$ cat src/rtl/mult_dse_pkg.sv
// Shared definitions for the multiplier sweep checker.
//   state_e   : sweep controller states
//   tag_t     : per-vector tag carried alongside the candidate's latency
//   vec_count : number of operand pairs for a given operand width
// Tag fields are sized for operands up to TAG_W bits; narrower operands
// are zero-extended into them.
package mult_dse_pkg;

  typedef enum logic [1:0] {
    IDLE  = 2'd0,
    SWEEP = 2'd1,
    DRAIN = 2'd2,
    DONE  = 2'd3
  } state_e;

  localparam int TAG_W  = 8;
  localparam int GOLD_W = 2 * TAG_W;

  typedef struct packed {
    logic              valid;
    logic [TAG_W-1:0]  a;
    logic [TAG_W-1:0]  b;
    logic [GOLD_W-1:0] golden;
  } tag_t;

  localparam tag_t TAG_IDLE = '{valid: 1'b0, a: {TAG_W{1'b0}},
                                b: {TAG_W{1'b0}}, golden: {GOLD_W{1'b0}}};

  // Number of (A,B) pairs swept for a given operand width: 2^(2*width).
  function automatic int vec_count(input int width);
    return 32'sd1 << (2 * width);
  endfunction

endpackage

$ cat src/rtl/sweep_tag_pipe.sv
// Delay line that keeps each vector's tag in step with the candidate's
// pipeline so the tag leaves exactly when the matching product arrives.
//   clk, rst      : clock, asynchronous active-high clear
//   tag_i         : tag entering this cycle
//   tag_o         : oldest tag (DEPTH cycles after entry)
//   any_valid_o   : at least one valid tag is still in flight
module sweep_tag_pipe
  import mult_dse_pkg::*;
#(
  parameter int DEPTH = 1
) (
  input  logic clk,
  input  logic rst,
  input  tag_t tag_i,
  output tag_t tag_o,
  output logic any_valid_o
);

  tag_t stage_q [DEPTH];

  // Shift register: stage 0 takes the new tag, the last stage is the output.
  always_ff @(posedge clk or posedge rst) begin
    if (rst) begin
      for (int i = 0; i < DEPTH; i++) begin
        stage_q[i] <= TAG_IDLE;
      end
    end else begin
      stage_q[0] <= tag_i;
      for (int i = 1; i < DEPTH; i++) begin
        stage_q[i] <= stage_q[i-1];
      end
    end
  end

  assign tag_o = stage_q[DEPTH-1];

  // OR of all valid bits; the controller drains until this falls.
  always_comb begin
    any_valid_o = 1'b0;
    for (int i = 0; i < DEPTH; i++) begin
      any_valid_o = any_valid_o | stage_q[i].valid;
    end
  end

endmodule

$ cat config.mk
export PLATFORM = asap7
export DESIGN_NAME = sweep_tag_pipe
export DESIGN_NICKNAME = d
export VERILOG_FILES = /design/src/rtl/mult_dse_pkg.sv /design/src/rtl/sweep_tag_pipe.sv
export SDC_FILE = /design/constraint.sdc
export NUM_CORES = 1
export LEC_CHECK = 0
export ABC_CLOCK_PERIOD_IN_PS = 100
export BUFFER_PORTS_ARGS = -buffer_cell BUFx2_ASAP7_75t_R
export CORE_MARGIN = 1
export CORE_UTILIZATION = 44
export CORNER = BC
export DETAILED_ROUTE_END_ITERATION = 10
export PLACE_DENSITY = 0.79
export RECOVER_POWER = 50
export SLEW_MARGIN = 20
export SYNTH_ARGS = -nofsm -noshare
export SYNTH_HDL_FRONTEND = slang
export SYNTH_SLANG_ARGS = --single-unit
$ cat constraint.sdc
# times in ps, capacitances in fF
create_clock -name clk -period 100 [get_ports clk]
set_clock_uncertainty 15 [all_clocks]
set_input_delay 20 -clock clk [delete_from_list [all_inputs] [get_ports clk]]
set_output_delay 20 -clock clk [all_outputs]
set_load 2 [all_outputs]
==> results of run 1 <==
[synth_stat cells (all sizes together)]
cell and instances:
DFFASRHQN 33, BUF 1, INV 34, TIEHI 1
[kinds of logic after synthesis]
kind of cell	synth area share, %
DFF	82.8
buffers and inverters	16.9
other	0.290
[metrics by stage]
step | hold slack [ps] | utilization, % | std cells
3_5_place_dp | 6.11 | 68.4 | 210
3_3_place_gp | 6.06 | 68.4 | 210
2_1_floorplan | -4.97 | - | 101
==> results_tabular.tex, run 1 <==
\begin{tabular}{lr}
\hline
Metric & Value \\
\hline
\multicolumn{2}{l}{\textbf{Floorplanning}} \\
\quad Initial core utilization & roughly 46\% \\
\quad Vertical extent of the die & 7.86 um \\
\quad Width of the die & 7.86 um \\
\quad Number of cell rows & 21 \\
\quad Top-level I/O count & 69 \\
\multicolumn{2}{l}{\textbf{Place}} \\
\quad Sum of net half-perimeters after detailed placement & $\sim$220 um \\
\quad Worst-case setup slack after placement & 0.621 ps \\
\quad Count of input and output buffers & 68 \\
\quad Global placement routability congestion & 0.542 \\
\quad Cell Area, Placed & 22.6 um2 \\
\multicolumn{2}{l}{\textbf{Synth}} \\
\quad Warnings from Yosys & 1 \\
\quad Cell taking the most area after synthesis & DFFASRHQNx1\_ASAP7\_75t\_R \\
\quad Number of instances in the synthesized netlist & 69 \\
\quad Top cell type's share of synthesized area & 82.8\% \\
\quad Part of the Yosys area used for sequential elements & 82.8\% \\
\quad Mean instance size in the synthesized netlist & about 0.22 um2 \\
\quad Cell area after synthesis & between 15 and 20 um2 \\
\quad Register bit total from synthesis & 33 \\
\quad Top area cells in the synthesized netlist & DFFASRHQNx1\_ASAP7\_75t\_R, INVx3\_ASAP7\_75t\_R, BUFx2\_ASAP7\_75t\_R \\
\quad Number of different library cells in the post-synthesis netlist & 4 \\
\multicolumn{2}{l}{\textbf{Clock tree}} \\
\quad Cts-stage hold buffer count & 102 \\
\quad Clock buffer count from CTS & 5 \\
\quad Clock sink count & 33 \\
\quad Number of post-CTS setup repair buffers & 0 \\
\quad Number of H-tree levels & 2 \\
\quad Max Root-Sink Buffers & 2 \\
\quad Number of gates resized after cts & 66 \\
\quad CTS root buffer & BUFx2\_ASAP7\_75t\_R \\
\multicolumn{2}{l}{\textbf{Outcome}} \\
\quad Step where the flow halted & clock tree synthesis \\
\quad Result of the run & did not finish \\
\quad Error Message & [ERROR DPL-0033] detailed placement checks failed during check placement. \\
\hline
\end{tabular}
==> inputs of run 2 (changes only) <==
--- a/config.mk
+++ b/config.mk
@@ -7,11 +7,11 @@
 export LEC_CHECK = 0
 export ABC_CLOCK_PERIOD_IN_PS = 100
 export BUFFER_PORTS_ARGS = -buffer_cell BUFx2_ASAP7_75t_R
-export CORE_MARGIN = 1
-export CORE_UTILIZATION = 44
+export CORE_AREA = 1 1 9.1 9.3
 export CORNER = BC
 export DETAILED_ROUTE_END_ITERATION = 10
-export PLACE_DENSITY = 0.79
+export DIE_AREA = 0 0 10.1 10.3
+export PLACE_DENSITY_LB_ADDON = 0.15
 export RECOVER_POWER = 50
 export SLEW_MARGIN = 20
 export SYNTH_ARGS = -nofsm -noshare
==> results_tabular.tex, run 2 <==
\begin{tabular}{lr}
\hline
Metric & Value \\
\hline
\multicolumn{2}{l}{\textbf{Outcome}} \\
\quad Result of the run & complete, but fails checks \\
\quad Violated checks & negative setup slack \\
\multicolumn{2}{l}{\textbf{Pwr}} \\
\quad Worst vdd ir & $\sim$7300 uV \\
\quad Fraction of power spent switching nets & between 20\% and 30\% \\
\quad Power per Cell Area & just over 30,000 nW/um2 \\
\quad Total leakage power & approximately 0.018 uW \\
\quad Power share of the clock group & between 30\% and 40\% \\
\quad Register share of total power & 39.7\% \\
\quad Share of power burned in combinational logic & 24.7\% \\
\quad Internal cell power & between 800 and 900 uW \\
\quad Switching power & roughly 280 uW \\
\quad Power after layout & about 1100 uW \\
\multicolumn{2}{l}{\textbf{Routing}} \\
\quad Via density per instance & between 4 and 5 \\
\quad Total detailed-routing wirelength & 417 um \\
\quad Post-detailed-route DRC marker count & 0 \\
\quad Drt first pass iters & 3 \\
\quad Via count of the routed design & about 1,500 \\
\quad WL per Instance & 1.13 um \\
\quad DRC violation total after the first TritonRoute iteration & 14 \\
\quad Post-route ant nets & 0 \\
\multicolumn{2}{l}{\textbf{Synth}} \\
\quad Cell taking the most area after synthesis & DFFASRHQNx1\_ASAP7\_75t\_R \\
\quad Asr flop ratio synth & 100\% \\
\quad Mean instance size in the synthesized netlist & roughly 0.22 um2 \\
\quad Warnings from Yosys & 1 \\
\quad Top cell type's share of synthesized area & 82.8\% \\
\quad Post-synth top cells & INVx3\_ASAP7\_75t\_R, DFFASRHQNx1\_ASAP7\_75t\_R, BUFx2\_ASAP7\_75t\_R, TIEHIx1\_ASAP7\_75t\_R \\
\quad Top area cells in the synthesized netlist & DFFASRHQNx1\_ASAP7\_75t\_R, INVx3\_ASAP7\_75t\_R, BUFx2\_ASAP7\_75t\_R \\
\quad Cell area after synthesis & approximately 15 um2 \\
\quad Register bit total from synthesis & 33 \\
\quad Primary FF master, synth & DFFASRHQNx1\_ASAP7\_75t\_R \\
\quad Number of different library cells in the post-synthesis netlist & 4 \\
\quad Number of instances in the synthesized netlist & slightly below 70 \\
\quad Part of the Yosys area used for sequential elements & between 80\% and 90\% \\
\quad Count leader, synth & INVx3\_ASAP7\_75t\_R \\
\multicolumn{2}{l}{\textbf{Layout}} \\
\quad Number of multi-input combinational cells & 0 \\
\quad Antenna diode count & 0 \\
\quad Share of post-route cells with drive strength above 1 & roughly 79\% \\
\quad Top library cells by usage in the layout, fill and taps aside & BUFx2\_ASAP7\_75t\_R, INVx3\_ASAP7\_75t\_R, DFFASRHQNx1\_ASAP7\_75t\_R, TIEHIx1\_ASAP7\_75t\_R, BUFx6f\_ASAP7\_75t\_R \\
\quad Final std cell area, no fill & between 30 and 40 um2 \\
\quad Multi-input gate area in the final layout & 0 um2 \\
\quad Fillers & about 320 \\
\quad Area Growth Syn to Fin & 140\% \\
\quad Number of flip-flops under the largest register name & 32 \\
\quad Final net count & 344 \\
\quad Most frequent standard cell in the layout excluding fill and tap cells & BUFx2\_ASAP7\_75t\_R \\
\multicolumn{2}{l}{\textbf{Floorplanning}} \\
\quad Number of cell rows & 30 \\
\quad Top-level I/O count & between 60 and 70 \\
\quad Initial core utilization & a little under a quarter \\
\quad Placeable core region & 65.2 um2 \\
\quad Width of the die & $\sim$10 um \\
\quad Vertical extent of the die & about 10 um \\
\quad Overall die area & roughly 100 um2 \\
\multicolumn{2}{l}{\textbf{Timing}} \\
\quad RSZ-0062 raised after global routing & true \\
\quad Final period util & 142\% \\
\quad Final-report setup violation count & 34 \\
\quad Worst slew pin tran & roughly 110 ps \\
\quad Total Neg Setup Slack & -1347 ps \\
\quad Achievable clock frequency & a little over 7000 MHz \\
\quad Final max-slew violation count & 0 \\
\quad Final period demand of the worst path & 142 ps \\
\quad Count of endpoints failing hold in the final timing report & 0 \\
\quad Worst slew margin relative to its limit & 65.6\% \\
\quad Min setup slack post-route & -41.8 ps \\
\multicolumn{2}{l}{\textbf{Clock tree}} \\
\quad Number of H-tree levels & 2 \\
\quad Clock sink count & 33 \\
\quad CTS root buffer & BUFx2\_ASAP7\_75t\_R \\
\quad TritonCTS clock tree & done \\
\quad Max Root-Sink Buffers & 2 \\
\quad Clock transition at the registers of the reported paths & approximately 23 ps \\
\quad Clock buffer count from CTS & 5 \\
\multicolumn{2}{l}{\textbf{Global routing}} \\
\quad Total track usage & between 4 and 5\% \\
\quad Wire length of the first global-routing pass & 644 um \\
\quad Total congestion overflow after global routing & 0 \\
\quad Largest net degree at the start of global routing & 34 \\
\quad Via count of the first global-routing pass & about 1,600 \\
\multicolumn{2}{l}{\textbf{Setup path}} \\
\quad CP max stage delay & between 40 and 50 ps \\
\quad Startpoint-to-endpoint class of the critical path & reg2out \\
\quad Largest fanout on the critical path & 1 \\
\quad Critical path required time & around 65 ps \\
\quad Cells along the critical path & INVx3 > BUFx6f \\
\quad Type of element launching the critical path & register \\
\quad Data arrival, critical path & 107 ps \\
\quad Critical-path top delay cell & DFFASRHQNx1\_ASAP7\_75t\_R \\
\quad Crit. End Element & output port \\
\multicolumn{2}{l}{\textbf{Place}} \\
\quad Sum of net half-perimeters after detailed placement & between 200 and 250 um \\
\quad Count of input and output buffers & $\sim$70 \\
\quad Global placement routability congestion & $\sim$0.54 \\
\quad Cell Area, Placed & 23.1 um2 \\
\multicolumn{2}{l}{\textbf{Job}} \\
\quad Number of max-cap violations & 0 \\
\multicolumn{2}{l}{\textbf{Min path}} \\
\quad Kind of path behind the tightest hold check & in2async \\
\hline
\end{tabular}
## run 2: cell counts after synthesis
No cell type changed its count.
## run 2: through the flow
| stage | worst slack, ps | hold WS (ps) | cells | utilization (%) |
|---|---|---|---|---|
| final | -41.8 | 10.9 | 370 | 55.5 |
| after global routing | -45.7 | 9.55 | 370 | 55.5 |
| after CTS | -42.9 | -12.8 | 338 | 52.0 |
| after detailed placement | 0.803 | 6.11 | 228 | 35.5 |
| after global placement | 0.933 | 6.07 | 228 | 35.5 |
| after floorplan | 0.234 | -4.97 | 101 | - |
## run 2: routing by layer
metal | wire length (um) | global-route usage [%] | up-vias
M7 | 0 | 0 | -
M6 | 0 | 0 | 0
M5 | 35 | 2.86 | 0
M4 | 46 | 3.38 | 37
M3 | 218 | 10.5 | 86
M2 | 116 | 7.21 | 770
M1 | - | - | 617
## run 2: kinds of logic after synthesis
group	after synthesis	synth area share, %
buffers and inverters	35	16.9
other	1	0.290
DFF	33	82.8
## run 2: power groups by stage
stage                     clock network, uW  logic (uW)  registers (uW)
after floorplan                           0        49.7             445
after global placement                    0         113             446
after detailed placement                  0         113             446
after CTS                               399         242             434
after global routing                    410         283             436
final                                   389         271             435
## run 2: final cells by class
type | instances | area (um2) | share of cell area [%]
Tap cell | 60 | 1.75 | 4.83
Tie cell | 33 | 1.44 | 3.99
Inverter | 34 | 2.46 | 6.81
Clock buffer | 8 | 0.948 | 2.62
Timing Repair Buffer | 202 | 17.1 | 47.2
Sequential cell | 33 | 12.5 | 34.6
## run 2: worst max path at each step
stage / slack, ps / endpoint / startpoint / cells after the start
after floorplan: 0.2 / tag_o[32] / any_valid_o$_DFF_PP0_ / 2
after global placement: 0.9 / tag_o[32] / any_valid_o$_DFF_PP0_ / 2
after detailed placement: 0.8 / any_valid_o / any_valid_o$_DFF_PP0_ / 2
after CTS: -43 / any_valid_o / any_valid_o$_DFF_PP0_ / 2
after global routing: -46 / tag_o[24] / tag_o[24]$_DFF_PP0_ / 2
final: -42 / tag_o[24] / tag_o[24]$_DFF_PP0_ / 2
## run 2: worst max-delay path: cells and delay by family, from the launching register on
kind | cells | cell delay, ps
buf+inv | 2 | 20
flops | 1 | 49
## run 2: repair_timing
item / CTS / global route
endpoints found under the hold margin: 66 / 16
hold buffers: 102 / 32
resized for setup: 66 / 0
setup buffers: 0 / 0
endpoints found under the setup margin: 34 / 34
pin swaps: 0 / 0
(Power assumes the default switching activity.)
==> inputs of run 3 (changes only) <==
--- a/config.mk
+++ b/config.mk
@@ -6,11 +6,11 @@
 export NUM_CORES = 1
 export LEC_CHECK = 0
 export ABC_CLOCK_PERIOD_IN_PS = 100
-export BUFFER_PORTS_ARGS = -buffer_cell BUFx2_ASAP7_75t_R
 export CORE_AREA = 1 1 9.1 9.3
 export CORNER = BC
 export DETAILED_ROUTE_END_ITERATION = 10
 export DIE_AREA = 0 0 10.1 10.3
+export DONT_BUFFER_PORTS = 1
 export PLACE_DENSITY_LB_ADDON = 0.15
 export RECOVER_POWER = 50
 export SLEW_MARGIN = 20
==> results_tabular.tex, run 3 (same netlist as run 2, synthesis figures left out) <==
\begin{tabular}{lr}
\hline
Metric & Value \\
\hline
\multicolumn{2}{l}{\textbf{Timing}} \\
\quad Worst-case hold slack & about 1.3 ps \\
\quad Worst slew pin tran & between 100 and 150 ps \\
\quad Worst slew margin relative to its limit & between 60\% and 70\% \\
\quad Achievable clock frequency & around 7600 MHz \\
\quad RSZ-0062 raised after global routing & true \\
\quad Final-report setup violation count & 34 \\
\quad Total Neg Setup Slack & -973 ps \\
\quad Final period util & 131\% \\
\quad Min setup slack post-route & -31.2 ps \\
\quad Count of endpoints failing hold in the final timing report & 0 \\
\quad Final period demand of the worst path & between 100 and 150 ps \\
\quad Final max-slew violation count & 0 \\
\multicolumn{2}{l}{\textbf{Floorplanning}} \\
\quad Vertical extent of the die & slightly above 10 um \\
\quad Width of the die & 10.1 um \\
\quad Top-level I/O count & just under 70 \\
\quad Overall die area & 104 um2 \\
\quad Placeable core region & $\sim$65 um2 \\
\quad Initial core utilization & between 20\% and 30\% \\
\quad Number of cell rows & 30 \\
\multicolumn{2}{l}{\textbf{Setup path}} \\
\quad Startpoint-to-endpoint class of the critical path & reg2out \\
\quad Data arrival, critical path & between 90 and 100 ps \\
\quad Type of element launching the critical path & register \\
\quad Critical path required time & $\sim$65 ps \\
\quad CP top delay family & flip-flops \\
\quad Combined buffer and inverter count along the critical path & 1 \\
\quad CP max stage delay & between 40 and 50 ps \\
\quad Largest fanout on the critical path & 2 \\
\quad Crit. End Element & output port \\
\quad Critical-path top delay cell & DFFASRHQNx1\_ASAP7\_75t\_R \\
\quad Worst Setup SP & any\_valid\_o\$\_DFF\_PP0\_ \\
\quad Cells along the critical path & INVx3 \\
\multicolumn{2}{l}{\textbf{Clock tree}} \\
\quad Number of gates resized after cts & 0 \\
\quad Clock transition at the registers of the reported paths & around 22 ps \\
\quad Clock sink count & 33 \\
\quad Number of post-CTS setup repair buffers & 0 \\
\quad TritonCTS clock tree & done \\
\quad Max Root-Sink Buffers & 2 \\
\quad CTS root buffer & BUFx2\_ASAP7\_75t\_R \\
\quad Clock buffer count from CTS & 5 \\
\quad Number of H-tree levels & 2 \\
\multicolumn{2}{l}{\textbf{Layout}} \\
\quad Antenna diode count & 0 \\
\quad Share of post-route cells with drive strength above 1 & between 70\% and 80\% \\
\quad Multi-input gate area in the final layout & 0 um2 \\
\quad Fillers & 298 \\
\quad Number of flip-flops under the largest register name & 32 \\
\quad Most frequent standard cell in the layout excluding fill and tap cells & BUFx2\_ASAP7\_75t\_R \\
\quad Final net count & 309 \\
\quad Area Growth Syn to Fin & 107\% \\
\quad Number of multi-input combinational cells & 0 \\
\quad Top library cells by usage in the layout, fill and taps aside & BUFx2\_ASAP7\_75t\_R, INVx3\_ASAP7\_75t\_R, DFFASRHQNx1\_ASAP7\_75t\_R, TIEHIx1\_ASAP7\_75t\_R, BUFx8\_ASAP7\_75t\_R \\
\multicolumn{2}{l}{\textbf{Global routing}} \\
\quad Total congestion overflow after global routing & 0 \\
\quad Via count of the first global-routing pass & about 1,200 \\
\quad Wire length of the first global-routing pass & around 510 um \\
\quad Total track usage & about 4\% \\
\quad Largest net degree at the start of global routing & 34 \\
\multicolumn{2}{l}{\textbf{Outcome}} \\
\quad Violated checks & negative setup slack \\
\quad Result of the run & complete, but fails checks \\
\multicolumn{2}{l}{\textbf{Pwr}} \\
\quad Power per Cell Area & roughly 33,000 nW/um2 \\
\quad Worst vdd ir & approximately 8300 uV \\
\quad Power after layout & $\sim$1000 uW \\
\quad Total leakage power & $\sim$0.014 uW \\
\multicolumn{2}{l}{\textbf{Min path}} \\
\quad Number of instances on the worst hold path & 4 \\
\quad Worst hold path startpoint & tag\_i[8] \\
\quad Kind of path behind the tightest hold check & in2reg \\
\quad Min-Delay Endpoint & tag\_o[8]\$\_DFF\_PP0\_ \\
\multicolumn{2}{l}{\textbf{Place}} \\
\quad Sum of net half-perimeters after detailed placement & roughly 210 um \\
\quad Worst-case setup slack after placement & approximately 11 ps \\
\quad Count of input and output buffers & 0 \\
\quad Global placement routability congestion & about 0.52 \\
\multicolumn{2}{l}{\textbf{Routing}} \\
\quad Via count of the routed design & 1,364 \\
\quad Via density per instance & slightly above 4 \\
\quad Total detailed-routing wirelength & about 390 um \\
\quad Drt first pass iters & 2 \\
\quad Post-route ant nets & 0 \\
\quad DRC violation total after the first TritonRoute iteration & 9 \\
\quad WL per Instance & about 1.2 um \\
\quad Post-detailed-route DRC marker count & 0 \\
\multicolumn{2}{l}{\textbf{Job}} \\
\quad Number of max-cap violations & 0 \\
\hline
\end{tabular}
[run 3: changes by cell type in the layout (fill, tap and decap cells not counted), sizes merged]
cell / change
BUF: -35
[run 3: worst max-delay path by stage]
stage | cells after the start | slack [ps] | to
2_1_floorplan | 2 | 0.2 | tag_o[32]
3_3_place_gp | 1 | 12 | tag_o[32]
3_5_place_dp | 1 | 11 | tag_o[32]
4_1_cts | 1 | -33 | tag_o[32]
5_1_grt | 1 | -36 | tag_o[6]
6_report | 1 | -31 | tag_o[32]
[run 3: layer usage]
| metal | up-vias | global-route usage, % | wire length [um] | part of all wire [%] |
|---|---|---|---|---|
| M4 | 37 | 3.74 | 52 | 13 |
| M6 | 0 | 0 | 0 | 0 |
| M3 | 98 | 7.64 | 198 | 51 |
| M5 | 0 | 2.50 | 26 | 6.7 |
| M1 | 547 | - | - | - |
| M2 | 682 | 5.52 | 111 | 29 |
| M7 | - | 0 | 0 | 0 |
[run 3: final cells by class]
cell class	count	area [um2]	share of cell area, %
sequential	33	12.5	40.0
timing repair buffer	167	12.2	38.9
inverter	34	2.48	7.92
tap	60	1.75	5.59
tie	33	1.44	4.61
clock buffer	8	0.948	3.03
[run 3: repair_timing]
action                                  CTS  global route
hold buffers                            101            66
endpoints found under the hold margin    66            35
endpoints found under the setup margin   34            34
[run 3: where the power goes]
part           leakage, uW  internal (uW)  switching (uW)
logic              0.00895            118            80.3
registers          0.00393            414            20.1
clock network     0.000750            224             164
[run 3: stage by stage]
step	instances	instance area, um2	util, %
after floorplan	101	16.5	-
after global placement	160	18.2	27.9
after detailed placement	160	18.2	27.9
after CTS	269	26.5	40.6
after global routing	335	31.3	48.0
final	335	31.3	48.0
==> inputs of run 4 (changes only) <==
--- a/config.mk
+++ b/config.mk
@@ -11,7 +11,7 @@
 export DETAILED_ROUTE_END_ITERATION = 10
 export DIE_AREA = 0 0 10.1 10.3
 export DONT_BUFFER_PORTS = 1
-export PLACE_DENSITY_LB_ADDON = 0.15
+export PLACE_DENSITY = 0.38
 export RECOVER_POWER = 50
 export SLEW_MARGIN = 20
 export SYNTH_ARGS = -nofsm -noshare
==> results_tabular.tex, run 4 (same netlist as run 2, synthesis figures left out) <==
\begin{tabular}{lr}
\hline
Metric & Value \\
\hline
\multicolumn{2}{l}{\textbf{Outcome}} \\
\quad Result of the run & complete, but fails checks \\
\quad Violated checks & negative setup slack \\
\multicolumn{2}{l}{\textbf{Layout}} \\
\quad Final net count & just over 300 \\
\quad Number of multi-input combinational cells & 0 \\
\quad Top library cells by usage in the layout, fill and taps aside & BUFx2\_ASAP7\_75t\_R, INVx3\_ASAP7\_75t\_R, DFFASRHQNx1\_ASAP7\_75t\_R, TIEHIx1\_ASAP7\_75t\_R, BUFx8\_ASAP7\_75t\_R \\
\quad Number of flip-flops under the largest register name & 32 \\
\quad Multi-input gate area in the final layout & 0 um2 \\
\quad Most frequent standard cell in the layout excluding fill and tap cells & BUFx2\_ASAP7\_75t\_R \\
\quad Share of post-route cells with drive strength above 1 & about three quarters \\
\quad Antenna diode count & 0 \\
\quad Final std cell area, no fill & 30.5 um2 \\
\quad Area Growth Syn to Fin & 102\% \\
\multicolumn{2}{l}{\textbf{Floorplanning}} \\
\quad Vertical extent of the die & 10.3 um \\
\quad Overall die area & between 100 and 150 um2 \\
\quad Placeable core region & approximately 65 um2 \\
\quad Initial core utilization & between 20\% and 30\% \\
\quad Top-level I/O count & 69 \\
\quad Number of cell rows & 30 \\
\quad Width of the die & a little over 10 um \\
\multicolumn{2}{l}{\textbf{Place}} \\
\quad Worst-case setup slack after placement & about 12 ps \\
\quad Sum of net half-perimeters after detailed placement & 215 um \\
\quad Count of input and output buffers & 0 \\
\quad Cell Area, Placed & roughly 18 um2 \\
\quad Global placement routability congestion & roughly 0.51 \\
\multicolumn{2}{l}{\textbf{Timing}} \\
\quad Final max-slew violation count & 0 \\
\quad Achievable clock frequency & between 7000 and 8000 MHz \\
\quad Worst slew margin relative to its limit & between 60 and 70\% \\
\quad Final period demand of the worst path & roughly 130 ps \\
\quad Total Neg Setup Slack & -934 ps \\
\quad Worst slew pin tran & approximately 110 ps \\
\quad Min setup slack post-route & -30.3 ps \\
\quad Final period util & 130\% \\
\quad Final-report setup violation count & 34 \\
\quad Count of endpoints failing hold in the final timing report & 0 \\
\quad RSZ-0062 raised after global routing & true \\
\multicolumn{2}{l}{\textbf{Pwr}} \\
\quad Worst vdd ir & $\sim$7600 uV \\
\quad Total leakage power & around 0.013 uW \\
\quad Power after layout & roughly 900 uW \\
\quad Power per Cell Area & 29,600 nW/um2 \\
\multicolumn{2}{l}{\textbf{Min path}} \\
\quad Kind of path behind the tightest hold check & in2async \\
\multicolumn{2}{l}{\textbf{Global routing}} \\
\quad Wire length of the first global-routing pass & a little over 500 um \\
\quad Via count of the first global-routing pass & 1,186 \\
\quad Total track usage & between 3 and 4\% \\
\quad Total congestion overflow after global routing & 0 \\
\quad Largest net degree at the start of global routing & 34 \\
\multicolumn{2}{l}{\textbf{Clock tree}} \\
\quad Number of post-CTS setup repair buffers & 0 \\
\quad Max Root-Sink Buffers & 2 \\
\quad CTS root buffer & BUFx2\_ASAP7\_75t\_R \\
\quad Number of H-tree levels & 2 \\
\quad Clock sink count & 33 \\
\quad Clock buffer count from CTS & 5 \\
\quad TritonCTS clock tree & done \\
\quad Number of gates resized after cts & 0 \\
\quad Clock transition at the registers of the reported paths & between 20 and 25 ps \\
\multicolumn{2}{l}{\textbf{Routing}} \\
\quad Drt first pass iters & 3 \\
\quad WL per Instance & between 1 and 1.5 um \\
\quad Via density per instance & approximately 4.0 \\
\quad Post-route ant nets & 0 \\
\quad Routed M2 length & around 100 um \\
\quad DRC violation total after the first TritonRoute iteration & 10 \\
\quad Detailed-routed wire length on M4 & approximately 47 um \\
\quad Highest routing layer actually used & M5 \\
\quad Post-detailed-route DRC marker count & 0 \\
\quad Total detailed-routing wirelength & between 300 and 400 um \\
\quad Via count of the routed design & roughly 1,300 \\
\quad Wire length on M3 & 187 um \\
\multicolumn{2}{l}{\textbf{Setup path}} \\
\quad Combined buffer and inverter count along the critical path & 1 \\
\quad CP max stage delay & approximately 48 ps \\
\quad Largest fanout on the critical path & 2 \\
\quad Data arrival, critical path & approximately 95 ps \\
\quad Startpoint-to-endpoint class of the critical path & reg2out \\
\quad CP top delay family & flip-flops \\
\quad Critical path required time & around 65 ps \\
\quad Cells along the critical path & INVx3 \\
\quad Type of element launching the critical path & register \\
\quad Crit. End Element & output port \\
\quad Critical-path top delay cell & DFFASRHQNx1\_ASAP7\_75t\_R \\
\multicolumn{2}{l}{\textbf{Job}} \\
\quad Number of max-cap violations & 0 \\
\hline
\end{tabular}
-- run 4: final timing paths --
path / start / to / slack [ps] / cells after the start
worst max-delay path: any_valid_o$_DFF_PP0_ / any_valid_o / -30 / 1
worst min-delay path: rst / tag_o[23]$_DFF_PP0_ / 0.04 / 3
max in group asynchronous: rst / tag_o[16]$_DFF_PP0_ / 44 / 3
min in group clk: tag_i[30] / tag_o[30]$_DFF_PP0_ / 2 / 4
-- run 4: final cells by class --
| cell class | instances | area [um2] |
|---|---|---|
| Clock buffer | 7 | 0.612 |
| Tap cell | 60 | 1.75 |
| Inverter | 34 | 2.48 |
| Sequential cell | 33 | 12.5 |
| Fill cell | 311 | 34.6 |
| Tie cell | 33 | 1.44 |
| Timing Repair Buffer | 161 | 11.7 |
-- run 4: metrics by stage --
step / hold WS [ps] / instances / util [%]
final: 0.0390 / 328 / 46.8
after global routing: -0.0994 / 328 / 46.8
after CTS: -12.5 / 268 / 40.1
after detailed placement: -4.93 / 160 / 27.9
after global placement: -4.93 / 160 / 27.9
after floorplan: -4.97 / 101 / -
-- run 4: metal layers --
metal | vias up | track usage (%)
M7 | - | 0
M6 | 0 | 0
M5 | 0 | 2.74
M4 | 38 | 3.46
M3 | 81 | 7.55
M2 | 669 | 5.63
M1 | 534 | -
-- run 4: repair_timing --
item,CTS,global route
endpoints found under the setup margin,34,34
endpoints found under the hold margin,66,33
pin swaps,0,0
hold buffers,101,60
-- run 4: power by group --
group / switching [uW] / internal, uW
clock: 151 / 125
sequential: 20.2 / 415
combinational: 78.6 / 114
total: 250 / 654
